**config.mk**
```make
export PLATFORM = ihp-sg13g2
export DESIGN_NAME = eco32f_divider_flat
export DESIGN_NICKNAME = d
export VERILOG_FILES = /design/src/rtl/eco32f_divider_pkg.sv /design/src/rtl/eco32f_divider_if.sv /design/src/rtl/eco32f_div_step.sv /design/src/rtl/eco32f_divider.sv /design/src/flat_wrapper.sv
export SDC_FILE = /design/constraint.sdc
export NUM_CORES = 1
export LEC_CHECK = 0
export BUFFER_PORTS_ARGS = -buffer_cell sg13g2_buf_2
export CAP_MARGIN = 0
export CORE_MARGIN = 20
export CORE_UTILIZATION = 57
export DETAILED_ROUTE_END_ITERATION = 8
export GPL_ROUTABILITY_DRIVEN = 0
export PLACE_DENSITY = 0.8
export RECOVER_POWER = 100
export SLEW_MARGIN = 20
export SYNTH_ARGS = -nofsm -noshare
export SYNTH_HDL_FRONTEND = slang
export SYNTH_HIERARCHICAL = 1
export SYNTH_SLANG_ARGS = --single-unit
```
**constraint.sdc**
```tcl
create_clock -name clk -period 4.65 [get_ports clk]
set_input_delay 0.6975 -clock clk [delete_from_list [all_inputs] [get_ports clk]]
set_output_delay 0.6975 -clock clk [all_outputs]
set_load 0.02 [all_outputs]
```
**src/rtl/eco32f_divider_pkg.sv**
```systemverilog
// Shared types and constants for the eco32f iterative divider.
// ECO32F_DIV_RADIX4_EN selects two restoring steps per cycle (16-cycle RUN).
package eco32f_divider_pkg;

  typedef enum logic [1:0] {
    ECO32F_DIV_IDLE = 2'd0,
    ECO32F_DIV_RUN  = 2'd1,
    ECO32F_DIV_DONE = 2'd2
  } div_state_e;

  localparam int ECO32F_DIV_CNT_W = 5;

`ifdef ECO32F_DIV_RADIX4_EN
  localparam int ECO32F_DIV_CYCLES = 16;
`else
  localparam int ECO32F_DIV_CYCLES = 32;
`endif

  // Counter is loaded with CYCLES-1 so that DONE follows the cycle where it reads zero.
  localparam logic [ECO32F_DIV_CNT_W-1:0] ECO32F_DIV_CNT_INIT =
    ECO32F_DIV_CNT_W'(ECO32F_DIV_CYCLES - 1);

  function automatic logic [31:0] div_magnitude(input logic [31:0] v, input logic sgn);
    return (sgn && v[31]) ? (32'd0 - v) : v;
  endfunction

  function automatic logic [31:0] div_apply_sign(input logic [31:0] v, input logic neg);
    return neg ? (32'd0 - v) : v;
  endfunction

endpackage

```
**src/rtl/eco32f_divider_if.sv**
```systemverilog
// EX-stage request and result signals between the pipeline and the divider.
// Shared by both ECO32F_DIV_RADIX4_EN build variants.
interface eco32f_divider_if;
  logic        ex_op_div;
  logic        ex_op_rem;
  logic        ex_signed_div;
  logic [31:0] ex_op_a;
  logic [31:0] ex_op_b;
  logic        ex_stall;
  logic        ex_flush;
  logic        div_stall;
  logic        div_valid;
  logic [31:0] div_result;
  logic        div_exc_zero;

  modport master (
    output ex_op_div, ex_op_rem, ex_signed_div, ex_op_a, ex_op_b, ex_stall, ex_flush,
    input  div_stall, div_valid, div_result, div_exc_zero
  );

  modport slave (
    input  ex_op_div, ex_op_rem, ex_signed_div, ex_op_a, ex_op_b, ex_stall, ex_flush,
    output div_stall, div_valid, div_result, div_exc_zero
  );
endinterface

```
**src/rtl/eco32f_div_step.sv**
```systemverilog
// One combinational restoring-division step over the {rem,quot} pair.
// Chained twice by the divider when ECO32F_DIV_RADIX4_EN is defined.
module eco32f_div_step (
  input  logic [31:0] rem,
  input  logic [31:0] quot,
  input  logic [31:0] divisor,
  output logic [31:0] rem_nxt,
  output logic [31:0] quot_nxt
);

  logic [32:0] shifted_s;
  logic [33:0] diff_s;

  // Shift in the next dividend bit and trial-subtract; bit 33 is the borrow.
  always_comb begin
    shifted_s = {rem, quot[31]};
    diff_s    = {1'b0, shifted_s} - {2'b00, divisor};
    if (diff_s[33]) begin
      rem_nxt  = shifted_s[31:0];
      quot_nxt = {quot[30:0], 1'b0};
    end else begin
      rem_nxt  = diff_s[31:0];
      quot_nxt = {quot[30:0], 1'b1};
    end
  end

endmodule

```
**src/rtl/eco32f_divider.sv**
```systemverilog
// Multi-cycle signed/unsigned divider for the EX stage with IDLE/RUN/DONE sequencing.
// Define ECO32F_DIV_RADIX4_EN to retire two quotient bits per cycle.
module eco32f_divider
  import eco32f_divider_pkg::*;
(
  input  logic               clk,
  input  logic               rst,
  eco32f_divider_if.slave    bus
);

  div_state_e                  state_r, state_s;
  logic [ECO32F_DIV_CNT_W-1:0] cnt_r, cnt_s;
  logic [31:0]                 rem_r, rem_s;
  logic [31:0]                 quot_r, quot_s;
  logic [31:0]                 divisor_r, divisor_s;
  logic                        op_rem_r, op_rem_s;
  logic                        neg_q_r, neg_q_s;
  logic                        neg_r_r, neg_r_s;
  logic                        valid_r, valid_s;
  logic [31:0]                 result_r, result_s;
  logic                        exc_zero_r, exc_zero_s;
  logic                        stall_s;
  logic                        start_s;
  logic [31:0]                 step_rem_s, step_quot_s;
  logic [31:0]                 final_s;

`ifdef ECO32F_DIV_RADIX4_EN
  logic [31:0] mid_rem_s, mid_quot_s;

  eco32f_div_step u_step0 (
    .rem(rem_r), .quot(quot_r), .divisor(divisor_r),
    .rem_nxt(mid_rem_s), .quot_nxt(mid_quot_s)
  );
  eco32f_div_step u_step1 (
    .rem(mid_rem_s), .quot(mid_quot_s), .divisor(divisor_r),
    .rem_nxt(step_rem_s), .quot_nxt(step_quot_s)
  );
`else
  eco32f_div_step u_step0 (
    .rem(rem_r), .quot(quot_r), .divisor(divisor_r),
    .rem_nxt(step_rem_s), .quot_nxt(step_quot_s)
  );
`endif

  assign start_s = bus.ex_op_div | bus.ex_op_rem;
  // Result of the last step, sign-corrected, so DONE can register it directly.
  assign final_s = op_rem_r ? div_apply_sign(step_rem_s, neg_r_r)
                            : div_apply_sign(step_quot_s, neg_q_r);

  // Next-state, datapath and stall decode.
  always_comb begin
    state_s    = state_r;
    cnt_s      = cnt_r;
    rem_s      = rem_r;
    quot_s     = quot_r;
    divisor_s  = divisor_r;
    op_rem_s   = op_rem_r;
    neg_q_s    = neg_q_r;
    neg_r_s    = neg_r_r;
    valid_s    = 1'b0;
    result_s   = result_r;
    exc_zero_s = 1'b0;
    stall_s    = 1'b0;
    case (state_r)
      ECO32F_DIV_IDLE: begin
        if (start_s && !bus.ex_flush) begin
          stall_s   = 1'b1;
          op_rem_s  = bus.ex_op_rem;
          neg_q_s   = bus.ex_signed_div & (bus.ex_op_a[31] ^ bus.ex_op_b[31]);
          neg_r_s   = bus.ex_signed_div & bus.ex_op_a[31];
          quot_s    = div_magnitude(bus.ex_op_a, bus.ex_signed_div);
          rem_s     = 32'd0;
          divisor_s = div_magnitude(bus.ex_op_b, bus.ex_signed_div);
          cnt_s     = ECO32F_DIV_CNT_INIT;
          if (bus.ex_op_b == 32'd0) begin
            state_s    = ECO32F_DIV_DONE;
            valid_s    = 1'b1;
            result_s   = 32'd0;
            exc_zero_s = 1'b1;
          end else begin
            state_s = ECO32F_DIV_RUN;
          end
        end else begin
          state_s = ECO32F_DIV_IDLE;
        end
      end
      ECO32F_DIV_RUN: begin
        if (bus.ex_flush) begin
          state_s = ECO32F_DIV_IDLE;
        end else begin
          stall_s = 1'b1;
          rem_s   = step_rem_s;
          quot_s  = step_quot_s;
          if (cnt_r == {ECO32F_DIV_CNT_W{1'b0}}) begin
            state_s  = ECO32F_DIV_DONE;
            valid_s  = 1'b1;
            result_s = final_s;
          end else begin
            cnt_s = cnt_r - ECO32F_DIV_CNT_W'(1);
          end
        end
      end
      ECO32F_DIV_DONE: begin
        // The op still visible in EX here is the finished instruction, not a new one.
        if (bus.ex_flush || !bus.ex_stall) begin
          state_s = ECO32F_DIV_IDLE;
        end else begin
          valid_s    = 1'b1;
          exc_zero_s = exc_zero_r;
        end
      end
      default: begin
        state_s = ECO32F_DIV_IDLE;
      end
    endcase
  end

  // State and datapath registers.
  always_ff @(posedge clk) begin
    if (rst) begin
      state_r    <= ECO32F_DIV_IDLE;
      cnt_r      <= {ECO32F_DIV_CNT_W{1'b0}};
      rem_r      <= 32'd0;
      quot_r     <= 32'd0;
      divisor_r  <= 32'd0;
      op_rem_r   <= 1'b0;
      neg_q_r    <= 1'b0;
      neg_r_r    <= 1'b0;
      valid_r    <= 1'b0;
      result_r   <= 32'd0;
      exc_zero_r <= 1'b0;
    end else begin
      state_r    <= state_s;
      cnt_r      <= cnt_s;
      rem_r      <= rem_s;
      quot_r     <= quot_s;
      divisor_r  <= divisor_s;
      op_rem_r   <= op_rem_s;
      neg_q_r    <= neg_q_s;
      neg_r_r    <= neg_r_s;
      valid_r    <= valid_s;
      result_r   <= result_s;
      exc_zero_r <= exc_zero_s;
    end
  end

  assign bus.div_stall    = stall_s;
  assign bus.div_valid    = valid_r;
  assign bus.div_result   = result_r;
  assign bus.div_exc_zero = exc_zero_r;

endmodule

```
**src/flat_wrapper.sv**
```systemverilog
// flat-port wrapper written by rule: the top's interface ports become plain ports
module eco32f_divider_flat import eco32f_divider_pkg::*;
  (clk, rst, bus_ex_op_div, bus_ex_op_rem, bus_ex_signed_div, bus_ex_op_a, bus_ex_op_b, bus_ex_stall, bus_ex_flush, bus_div_stall, bus_div_valid, bus_div_result, bus_div_exc_zero);
  eco32f_divider_if bus_i ();
  input  logic clk;
  input  logic rst;
  input wire logic [$bits(bus_i.ex_op_div)-1:0] bus_ex_op_div;
  input wire logic [$bits(bus_i.ex_op_rem)-1:0] bus_ex_op_rem;
  input wire logic [$bits(bus_i.ex_signed_div)-1:0] bus_ex_signed_div;
  input wire logic [$bits(bus_i.ex_op_a)-1:0] bus_ex_op_a;
  input wire logic [$bits(bus_i.ex_op_b)-1:0] bus_ex_op_b;
  input wire logic [$bits(bus_i.ex_stall)-1:0] bus_ex_stall;
  input wire logic [$bits(bus_i.ex_flush)-1:0] bus_ex_flush;
  output wire logic [$bits(bus_i.div_stall)-1:0] bus_div_stall;
  output wire logic [$bits(bus_i.div_valid)-1:0] bus_div_valid;
  output wire logic [$bits(bus_i.div_result)-1:0] bus_div_result;
  output wire logic [$bits(bus_i.div_exc_zero)-1:0] bus_div_exc_zero;
  assign bus_i.ex_op_div = bus_ex_op_div;
  assign bus_i.ex_op_rem = bus_ex_op_rem;
  assign bus_i.ex_signed_div = bus_ex_signed_div;
  assign bus_i.ex_op_a = bus_ex_op_a;
  assign bus_i.ex_op_b = bus_ex_op_b;
  assign bus_i.ex_stall = bus_ex_stall;
  assign bus_i.ex_flush = bus_ex_flush;
  assign bus_div_stall = bus_i.div_stall;
  assign bus_div_valid = bus_i.div_valid;
  assign bus_div_result = bus_i.div_result;
  assign bus_div_exc_zero = bus_i.div_exc_zero;
  eco32f_divider u_core (.clk(clk), .rst(rst), .bus(bus_i));
endmodule
```
==> run summary, run 1 <==
Outcome - finished, violations left
Failing checks - fanout limit
Worst min-delay path class - reg2reg
Setup TNS - 0 ns
Leak Pwr - 890 nW
Synth area leaders - dfrbpq_1 32%, nand2_1 7.0%, xnor2_1 6.9%
Total CTS buffers - 49
Max Cap Violations - 0
Maximum clock frequency - 251 MHz
Post-route setup slack - 0.674 ns
Clk slew on worst S/H paths - 0.03 ns
First-pass DRT Iterations - 4
Final Slew Violations - 0
Place WS - 0.975 ns
Post-synth top cells - 207 x nand2_1, 153 x o21ai_1, 140 x dfrbpq_1, 126 x buf_1, 125 x a21oi_1
Crit-path cells - nand2b_1 -> a221oi_1 -> or4_1 -> nand4_1 -> a22oi_1 -> a21oi_1 -> a21o_2 -> a22oi_1 -> o21ai_1 -> buf_1 -> buf_1 -> nand3_1 -> xnor2_1 -> or3_1 -> nor4_2 -> nand4_1 -> o21ai_1 -> xor2_1 -> o21ai_1
Gr usage total - 12.3%
Syn Std Cell Area - 21,400 um^2
Max-slew headroom - 73.6%
Initial Util - 58.4%
Critical-path top delay cell - nand4_1
Placed cells - 1,816
PwrDens - 157 nW/um^2
Max Fanout on Critical Path - 7
Clock sink count - 140
Port bufs - 105
CP peak stage delay - 0.32 ns
Fillcell total - 1,913
GRT Residual Overflow - 0
Post-CTS sizing - 0
Post-DRT Antenna Nets - 0
Core area - 36,600 um^2
Post-CTS Hold Buffers - 0
Root Buffer - buf_8
Drt via density - 6.47
Tap cell count - 0
Cells after Synth - 1,624
Final instance area - 24,200 um^2
Seq cells post-synth - 140
Worst skew pair latency - 0.37 ns
Boundary Pins - 106
DRT iter0 DRCs - 856
Largest delay contributor family on the critical path - compound AO/OA/AOI/OAI gates
Final Hold Fails - 0
Syn avg cell area - 13.2 um^2
Post-DR wirelength/cell - 27.3 um
Distinct cell type count after synthesis - 41
Antenna diodes - 0
Bufs on Longest Clock Path - 3
Slew of the pin with the lowest slew margin - 0.663 ns
Synth Flop Type - dfrbpq_1
Final WL - 51,200 um
Post-CTS Setup Inserts - 0
Placed cell areas - 22,700 um^2
CP arrival - 4.23 ns
Clk_skew - 0.00623 ns
Number of core rows - 50
Worst vdd ir - 0.00486 V
Via count - 12,200
Layout area overhead - 13.1%
Die area - 54,600 um^2
Share of layout cells above drive strength 1 - 7.25%
Share of the synthesized area in the top cell type - 32.1%
First-pass GRT wire length - 78,800 um
Crit Path Class - reg2reg
Crit. End Element - flip-flop
DRC Markers - 0
Overall Power - 3.80 mW
Unrepaired setup endpoints after global routing - no
Vias in the first global route - 11,800
H-Tree Depth - 5
Die X - 234 um
Count leader, synth - nand2_1
Placed wire-length estimate - 41,000 um
Ys Warns - 5
Fin cells - 1,877
Largest net degree at the start of global routing - 17
Initial antenna violation count - 0
Post-synth top area cell - dfrbpq_1
Critical Path Most Common Cell - o21ai_1
Crit path launch type - flip-flop
Post-synthesis sequential area ratio - 32.1%
CTS tree - built
Setup violations, final - 0
Max-fanout violation count - 1
Final #Nets - 1,938
Min Tclk post-route - 3.98 ns
CP Buf/Inv Count - 2
Fin crit share - 85.5%
CP required - 4.90 ns
Die height - 234 um
## cell families after synthesis
group | count (synthesis) | synth area share [%]
simple gates | 726 | 31.1
compound gates | 367 | 17.1
buf+inv | 231 | 8.47
flops | 140 | 32.1
xor+xnor | 139 | 9.44
mux | 20 | 1.70
other cells | 1 | 0.0340
## metal layers
metal	GRT usage [%]	up-vias	routed length, um
Metal1	-	6042	-
Metal4	0.376	4	3180
Metal5	0	-	11
Metal2	28.7	5581	23800
Metal3	20.8	524	24200
## final timing paths
kind,depth (start not counted),from,endpoint,slack (ns)
setup / recovery,19,u_core/quot_r[31]$_SDFFE_PP0P_,u_core/bus.div_result[22]$_SDFFE_PP0P_,0.67
hold reg to reg,2,u_core/bus.div_result[7]$_SDFFE_PP0P_,u_core/bus.div_result[7]$_SDFFE_PP0P_,0.28
setup reg to reg,19,u_core/quot_r[31]$_SDFFE_PP0P_,u_core/bus.div_result[22]$_SDFFE_PP0P_,0.67
hold / removal,2,u_core/bus.div_result[7]$_SDFFE_PP0P_,u_core/bus.div_result[7]$_SDFFE_PP0P_,0.28
## flip-flops by register name, indices dropped and copies added, names as in the netlist, 2 cells and up
| signal | flops |
|---|---|
| u_core/bus.div_result | 32 |
| u_core/cnt_r | 5 |
| u_core/divisor_r | 32 |
| u_core/quot_r | 32 |
| u_core/rem_r | 32 |
| u_core/state_r | 2 |
## cell usage in the layout (no fill, tap or decap), types with 29 or more instances in the layout
cell type and n:
a21o_1 31, a21oi_1 126, a221oi_1 30, buf_1 152, buf_2 64, buf_8 33, dfrbpq_1 140, inv_1 80
nand2_1 207, nand2b_1 45, nand3_1 81, nand4_1 34, nor2_1 110, nor2b_1 29, nor3_1 56, nor4_1 30
o21ai_1 153, tiehi 140, xnor2_1 101, xor2_1 38
## where the power goes
group          internal (mW)  total (mW)  switching, mW
logic                  0.202       0.538          0.336
clock network           1.03        1.49          0.461
registers               1.71        1.77         0.0623
total                   2.94        3.80          0.859
## layout make-up
class | count | area [um^2] | area share, %
inverters | 68 | 370 | 1.53
clock buffers | 49 | 1500 | 6.23
flip-flops and latches | 140 | 6860 | 28.4
multi-input cells | 1252 | 12700 | 52.4
repair buffers | 216 | 1680 | 6.97
clock inverters | 12 | 65.3 | 0.270
tie cells | 140 | 1020 | 4.21
## through the flow
step / utilization (%) / hold slack (ns)
2_1_floorplan: - / 0.270
3_3_place_gp: 62.1 / 0.274
3_5_place_dp: 62.1 / 0.279
4_1_cts: 66.4 / 0.285
5_1_grt: 66.1 / 0.305
6_report: 66.1 / 0.281
## tightest hold or removal path, cell delays in order (launching register included)
cell      delay (ns)
dfrbpq_1        0.17
nand2_1         0.04
o21ai_1         0.04
No activity file was read; power rests on OpenSTA's default activity.
==> run 2: changes to the inputs <==
--- a/config.mk
+++ b/config.mk
@@ -9,12 +9,13 @@
 export CAP_MARGIN = 0
 export CORE_MARGIN = 20
 export CORE_UTILIZATION = 57
+export CTS_BUF_LIST = sg13g2_buf_4 sg13g2_buf_8
 export DETAILED_ROUTE_END_ITERATION = 8
 export GPL_ROUTABILITY_DRIVEN = 0
 export PLACE_DENSITY = 0.8
 export RECOVER_POWER = 100
+export SKIP_CTS_REPAIR_TIMING = 1
 export SLEW_MARGIN = 20
 export SYNTH_ARGS = -nofsm -noshare
 export SYNTH_HDL_FRONTEND = slang
-export SYNTH_HIERARCHICAL = 1
 export SYNTH_SLANG_ARGS = --single-unit
==> run summary, run 2 <==
Final Hold Fails - 0 (unchanged)
Failing checks - fanout limit
Worst vdd ir - 0.00285 V (-41%)
Place WS - 0.822 ns (-0.153 ns)
GRT Residual Overflow - 0 (unchanged)
Setup violations, final - 0 (unchanged)
Fillcell total - 2,154 (+13%)
Clk_skew - 0.0144 ns (+0.00816 ns)
Bufs on Longest Clock Path - 3 (unchanged)
Max Cap Violations - 0 (unchanged)
Most frequent cells in the layout - 249 x nor2_1, 163 x buf_1, 145 x a21oi_1
Overall Power - 3.46 mW (-8.9%)
Crit path launch type - flip-flop
Maximum clock frequency - 247 MHz (-1.8%)
CP required - 4.82 ns (-0.08 ns)
WHS - 0.310 ns (+0.0291 ns)
Crit-path cells - nor2b_1 -> a221oi_1 -> o21ai_1 -> nand3_1 -> a21o_1 -> a21o_1 -> a21oi_1 -> xnor2_1 -> nand3b_1 -> nor4_1 -> nand4_1 -> or4_1 -> o21ai_1 -> mux2_1 -> o21ai_1
Clock sink count - 140 (unchanged)
CP Buf/Inv Count - 0 (-2)
Share of layout cells above drive strength 1 - 6.67% (-0.58 points)
Post-route setup slack - 0.602 ns (-0.0720 ns)
Critical Path Most Common Cell - o21ai_1
Largest delay contributor family on the critical path - simple AND/OR/NAND/NOR gates
Number of core rows - 52 (+4.0%)
Synth area leaders - dfrbpq_1 30%, nor2_1 7.9%, xnor2_1 7.3%
GR Util Metal2 - 28.2% (-0.47 points)
Worst skew pair latency - 0.31 ns (-0.06 ns)
Worst min-delay path class - reg2reg
Post-synth top cells - 249 x nor2_1, 149 x buf_1, 142 x a21oi_1, 140 x dfrbpq_1, 136 x nand2_1
DRT iter0 DRCs - 1,018 (+19%)
Syn Std Cell Area - 22,800 um^2 (+6.5%)
Distinct cell type count after synthesis - 36 (-12%)
Antenna diodes - 0 (unchanged)
Total CTS buffers - 49 (unchanged)
GR peak layer - Metal2
Leak Pwr - 1020 nW (+15%)
Max-slew headroom - 78.2% (+4.6 points)
Initial antenna violation count - 0 (unchanged)
Cells after Synth - 1,772 (+9.1%)
Critical-path top delay cell - nor4_1
Layout area overhead - 7.63%
Gr usage total - 11.1% (-1.2 points)
Placed wire-length estimate - 39,300 um (-4.2%)
Tap cell count - 0 (unchanged)
Placed cell areas - 23,400 um^2 (+3.3%)
Crit Path Class - reg2reg
Max-fanout violation count - 1 (unchanged)
H-Tree Depth - 5 (unchanged)
Post-DR wirelength/cell - 24.8 um (-9.0%)
Count leader, synth - nor2_1
Die height - 240 um (+2.7%)
Via count - 12,400 (+1.7%)
PwrDens - 141 nW/um^2 (-10%)
Core area - 39,200 um^2 (+7.4%)
Seq cells post-synth - 140 (unchanged)
Synth Flop Type - dfrbpq_1
CP arrival - 4.22 ns (about the same)
Root Buffer - buf_8
Final #Nets - 2,026 (+4.5%)
Max Fanout on Critical Path - 8 (+1)
Post-synth top area cell - dfrbpq_1
Final WL - 48,800 um (-4.7%)
Clk slew on worst S/H paths - 0.02 ns (about the same)
Final Slew Violations - 0 (unchanged)
Syn avg cell area - 12.8 um^2 (-2.4%)
Ys Warns - 1 (-4)
Die area - 57,500 um^2 (+5.4%)
Vias in the first global route - 12,000 (+1.7%)
First-pass DRT Iterations - 5 (+1)
Drt via density - 6.29 (-2.8%)
Commonest non-fill, non-tap cell in the layout - nor2_1
Final instance area - 24,500 um^2 (+1.4%)
Die X - 240 um (+2.7%)
Setup TNS - 0 ns (unchanged)
Outcome - finished, violations left
Core Util, Final - 62.4% (-3.6 points)
Fin crit share - 87.1% (+1.5 points)
Boundary Pins - 106 (unchanged)
Post-synthesis sequential area ratio - 30.1% (-2.0 points)
CP peak stage delay - 0.54 ns (+0.22 ns)
Port bufs - 105 (unchanged)
Metal3 Use GR - 17.0% (-3.8 points)
Post-DRT Antenna Nets - 0 (unchanged)
Placed cells - 1,904 (+4.8%)
Unrepaired setup endpoints after global routing - no
First-pass GRT wire length - 76,800 um (-2.5%)
Initial Util - 58.0% (-0.44 points)
Metal4 usage - 0.226% (-0.15 points)
Share of the synthesized area in the top cell type - 30.1% (-2.0 points)
Crit. End Element - flip-flop
Slew of the pin with the lowest slew margin - 0.548 ns (-0.115 ns)
DRC Markers - 0 (unchanged)
Fin cells - 1,965 (+4.7%)
Min Tclk post-route - 4.05 ns (+0.0720 ns)
CTS tree - built
Largest net degree at the start of global routing - 17 (unchanged)
[run 2: cell types whose count changed after synthesis, sizes merged, moves of 23 or more]
cell | before | now
o21ai | 153 | 114
nand2 | 209 | 137
and2 | 14 | 37
xor2 | 38 | 64
nor2 | 110 | 249
buf | 162 | 237
[run 2: final timing paths]
kind,startpoint,end,slack [ns],cells past startpoint
worst max register to register,u_core.rem_r[6]$_SDFFE_PP0P_,u_core.bus.div_result[30]$_SDFFE_PP0P_,0.60,15
worst min-delay path,u_core.quot_r[29]$_SDFFE_PP0P_,u_core.quot_r[29]$_SDFFE_PP0P_,0.31,2
worst min register to register,u_core.quot_r[29]$_SDFFE_PP0P_,u_core.quot_r[29]$_SDFFE_PP0P_,0.31,2
worst max-delay path,u_core.rem_r[6]$_SDFFE_PP0P_,u_core.bus.div_result[30]$_SDFFE_PP0P_,0.60,15
[run 2: final cells by class]
type	count	area [um^2]	share of cell area (%)
multi-input combinational	1339	13300	54.3
sequential	140	6860	28.0
timing repair buffer	230	1790	7.31
inverter	55	299	1.22
tie	140	1020	4.15
clock buffer	49	1160	4.72
clock inverter	12	65.3	0.267
[run 2: tightest hold or removal path, stage by stage (launching register included)]
cell,delay (ns)
dfrbpq_1,0.17
a21oi_1,0.07
nor2_1,0.03
[run 2: routing by layer]
layer   up-vias  routed length [um]
Metal3      469               20500
Metal4        6                2640
Metal1     6295                   -
Metal2     5592               25500
Metal5        -                  64
[run 2: power breakdown]
part           internal, mW  switching (mW)
Clock                 0.778           0.420
Sequential             1.70          0.0489
Combinational         0.193           0.315
[run 2: cells by family (layout without fill, tap and decap cells)]
logic type	Yosys count	in the layout	share of synthesized area [%]
DFF	140	140	30.1
xor gates and xnor gates	179	179	11.4
buffers and inverters	292	346	10.9
other	1	140	0.0319
AOI/OAI and AO/OA	365	365	16.4
and+or+nand+nor	786	786	30.4
muxes	9	9	0.717
==> run 3: changes to the inputs <==
--- a/config.mk
+++ b/config.mk
@@ -8,14 +8,15 @@
 export BUFFER_PORTS_ARGS = -buffer_cell sg13g2_buf_2
 export CAP_MARGIN = 0
 export CORE_MARGIN = 20
-export CORE_UTILIZATION = 57
+export CORE_UTILIZATION = 35
 export CTS_BUF_LIST = sg13g2_buf_4 sg13g2_buf_8
+export CTS_CLUSTER_DIAMETER = 50
 export DETAILED_ROUTE_END_ITERATION = 8
 export GPL_ROUTABILITY_DRIVEN = 0
-export PLACE_DENSITY = 0.8
+export PLACE_DENSITY = 0.54
 export RECOVER_POWER = 100
 export SKIP_CTS_REPAIR_TIMING = 1
-export SLEW_MARGIN = 20
+export SLEW_MARGIN = 0
 export SYNTH_ARGS = -nofsm -noshare
 export SYNTH_HDL_FRONTEND = slang
 export SYNTH_SLANG_ARGS = --single-unit
==> run summary, run 3 (synthesis results as in run 2) <==
Post-DR wirelength/cell - 26.8 um (+7.8%)
Setup TNS - 0 ns (unchanged)
Reg2reg setup slack - 0.81 ns (+0.21 ns)
Leak Pwr - 2500 nW (+140%)
WHS - 0.300 ns (-0.0107 ns)
Worst Hold Depth - 2 (unchanged)
Final WL - 52,700 um (+8.0%)
CP required - 4.83 ns (about the same)
Setup violations, final - 0 (unchanged)
WL Metal4 - 1560 um (-41%)
Die area - 87,000 um^2 (+51%)
Most frequent cells in the layout - 249 x nor2_1, 167 x buf_1, 143 x a21oi_1
Worst skew pair latency - 0.32 ns (about the same)
Slew of the pin with the lowest slew margin - 0.530 ns (-0.0177 ns)
Largest delay contributor family on the critical path - simple AND/OR/NAND/NOR gates
First-pass DRT Iterations - 4 (-1)
R2R cell count - 16 (+1)
DRT Metal2 WL - 27,500 um (+7.6%)
Final Hold Fails - 0 (unchanged)
CP Buf/Inv Count - 1 (+1)
Clk_skew - 0.0207 ns (+0.00626 ns)
First-pass GRT wire length - 80,600 um (+4.9%)
Die X - 295 um (+23%)
Boundary Pins - 106 (unchanged)
Share of layout cells above drive strength 1 - 6.76% (+0.091 points)
Crit-path cells - buf_1 -> nor4_1 -> and4_1 -> nand4_1 -> nor4_1 -> nand3b_1 -> nor4_1 -> nor2b_1 -> nand3_1 -> nor4_2 -> a21oi_1 -> and2_1 -> a22oi_1 -> nand2_1 -> nor2_1 -> a221oi_1
Die height - 295 um (+23%)
Crit Path Class - in2reg
Final instance area - 24,500 um^2 (+0.17%)
DRT iter0 DRCs - 519 (-49%)
Initial Util - 35.9% (-22 points)
Gr usage total - 7.93% (-3.1 points)
Levels on crit path - 16 (+1)
Core area - 63,500 um^2 (+62%)
CP arrival - 4.06 ns (-0.16 ns)
CTS tree - built
Outcome - finished, violations left
Maximum clock frequency - 258 MHz (+4.3%)
Max Cap Violations - 0 (unchanged)
Crit. End Element - flip-flop
Clk slew on worst S/H paths - 0.03 ns (about the same)
DRC Markers - 0 (unchanged)
WL Metal3 - 23,600 um (+15%)
Drt via density - 6.13 (-2.6%)
Worst vdd ir - 0.00664 V (+130%)
Commonest non-fill, non-tap cell in the layout - nor2_1
Post-DRT Antenna Nets - 0 (unchanged)
Total CTS buffers - 49 (unchanged)
Max Fanout on Critical Path - 7 (-1)
PwrDens - 142 nW/um^2 (+0.32%)
H-Tree Depth - 5 (unchanged)
Final #Nets - 2,029 (+0.15%)
Critical-path top delay cell - a21oi_1
Failing checks - fanout limit
Final Slew Violations - 0 (unchanged)
Fin crit share - 83.4% (-3.6 points)
Critical Path Most Common Cell - nor4_1
Placed cell areas - 23,500 um^2 (about the same)
Min Tclk post-route - 3.88 ns (-0.168 ns)
Placed wire-length estimate - 43,000 um (+9.6%)
Via count - 12,100 (-2.5%)
Fillcell total - 4,224 (+96%)
CP peak stage delay - 0.35 ns (-0.19 ns)
Number of core rows - 66 (+27%)
Layout area overhead - 7.81%
Clock sink count - 140 (unchanged)
Tap cell count - 0 (unchanged)
Max-slew headroom - 78.9% (+0.71 points)
Crit path launch type - primary input
Bufs on Longest Clock Path - 3 (unchanged)
Antenna diodes - 0 (unchanged)
Vias in the first global route - 12,100 (+0.73%)
Port bufs - 105 (unchanged)
Initial antenna violation count - 1 (+1)
Unrepaired setup endpoints after global routing - no
Largest net degree at the start of global routing - 17 (unchanged)
Max-fanout violation count - 1 (unchanged)
GRT Residual Overflow - 0 (unchanged)
Root Buffer - buf_8
Worst min-delay path class - reg2reg
-- run 3: cell types whose count changed in the layout (fill, tap and decap cells not counted), sizes merged --
cell / before / now
buf: 279 / 282
-- run 3: path summary, 6_finish.rpt --
kind                                  start                                     end
max                          bus_ex_op_b[0]  u_core.bus.div_result[31]$_SDFFE_PP0P_
min          u_core.quot_r[29]$_SDFFE_PP0P_          u_core.quot_r[29]$_SDFFE_PP0P_
max reg2reg    u_core.rem_r[6]$_SDFFE_PP0P_  u_core.bus.div_result[30]$_SDFFE_PP0P_
min reg2reg  u_core.quot_r[29]$_SDFFE_PP0P_          u_core.quot_r[29]$_SDFFE_PP0P_
-- run 3: worst reg2reg max path, delay by kind of cell, from the launching register on --
| kind | cells | stage delay (ns) |
|---|---|---|
| flip-flops | 1 | 0.27 |
| AND/OR/NAND/NOR | 7 | 1.85 |
| multiplexers | 1 | 0.19 |
| buffers and inverters | 1 | 0.15 |
| AO/OA/AOI/OAI | 7 | 1.23 |
-- run 3: area by class of cell --
type,count,area (um^2),area share (%)
multi-input cells,1339,13300,54.3
flip-flops and latches,140,6860,27.9
repair buffers,233,1810,7.38
clock buffers,49,1160,4.71
tie cells,140,1020,4.14
inverters,55,299,1.22
clock inverters,12,65.3,0.266
-- run 3: per-stage QoR --
| step | util [%] | worst slack [ns] | instances | total power, mW |
|---|---|---|---|---|
| CTS | 38.9 | 0.971 | 1968 | 3.49 |
| detailed placement | 37.0 | 0.643 | 1907 | 2.27 |
| global placement | 37.0 | 0.666 | 1907 | 2.27 |
| global route | 38.7 | 0.423 | 1968 | 3.62 |
| finish | 38.7 | 0.770 | 1968 | 3.48 |
| floorplan | - | 1.57 | 1911 | 2.16 |
-- run 3: report_power, final --
part | internal (mW) | switching, mW
Combinational | 0.195 | 0.313
Clock | 0.778 | 0.437
Sequential | 1.70 | 0.0482
-- run 3: per-layer routing --
| metal | vias to the layer above | global-route usage [%] | part of all wire, % |
|---|---|---|---|
| Metal1 | 6306 | - | - |
| Metal2 | 5514 | 19.2 | 52 |
| Metal3 | 239 | 13.0 | 45 |
| Metal4 | 0 | 0.153 | 3.0 |
| Metal5 | - | 0 | 0 |
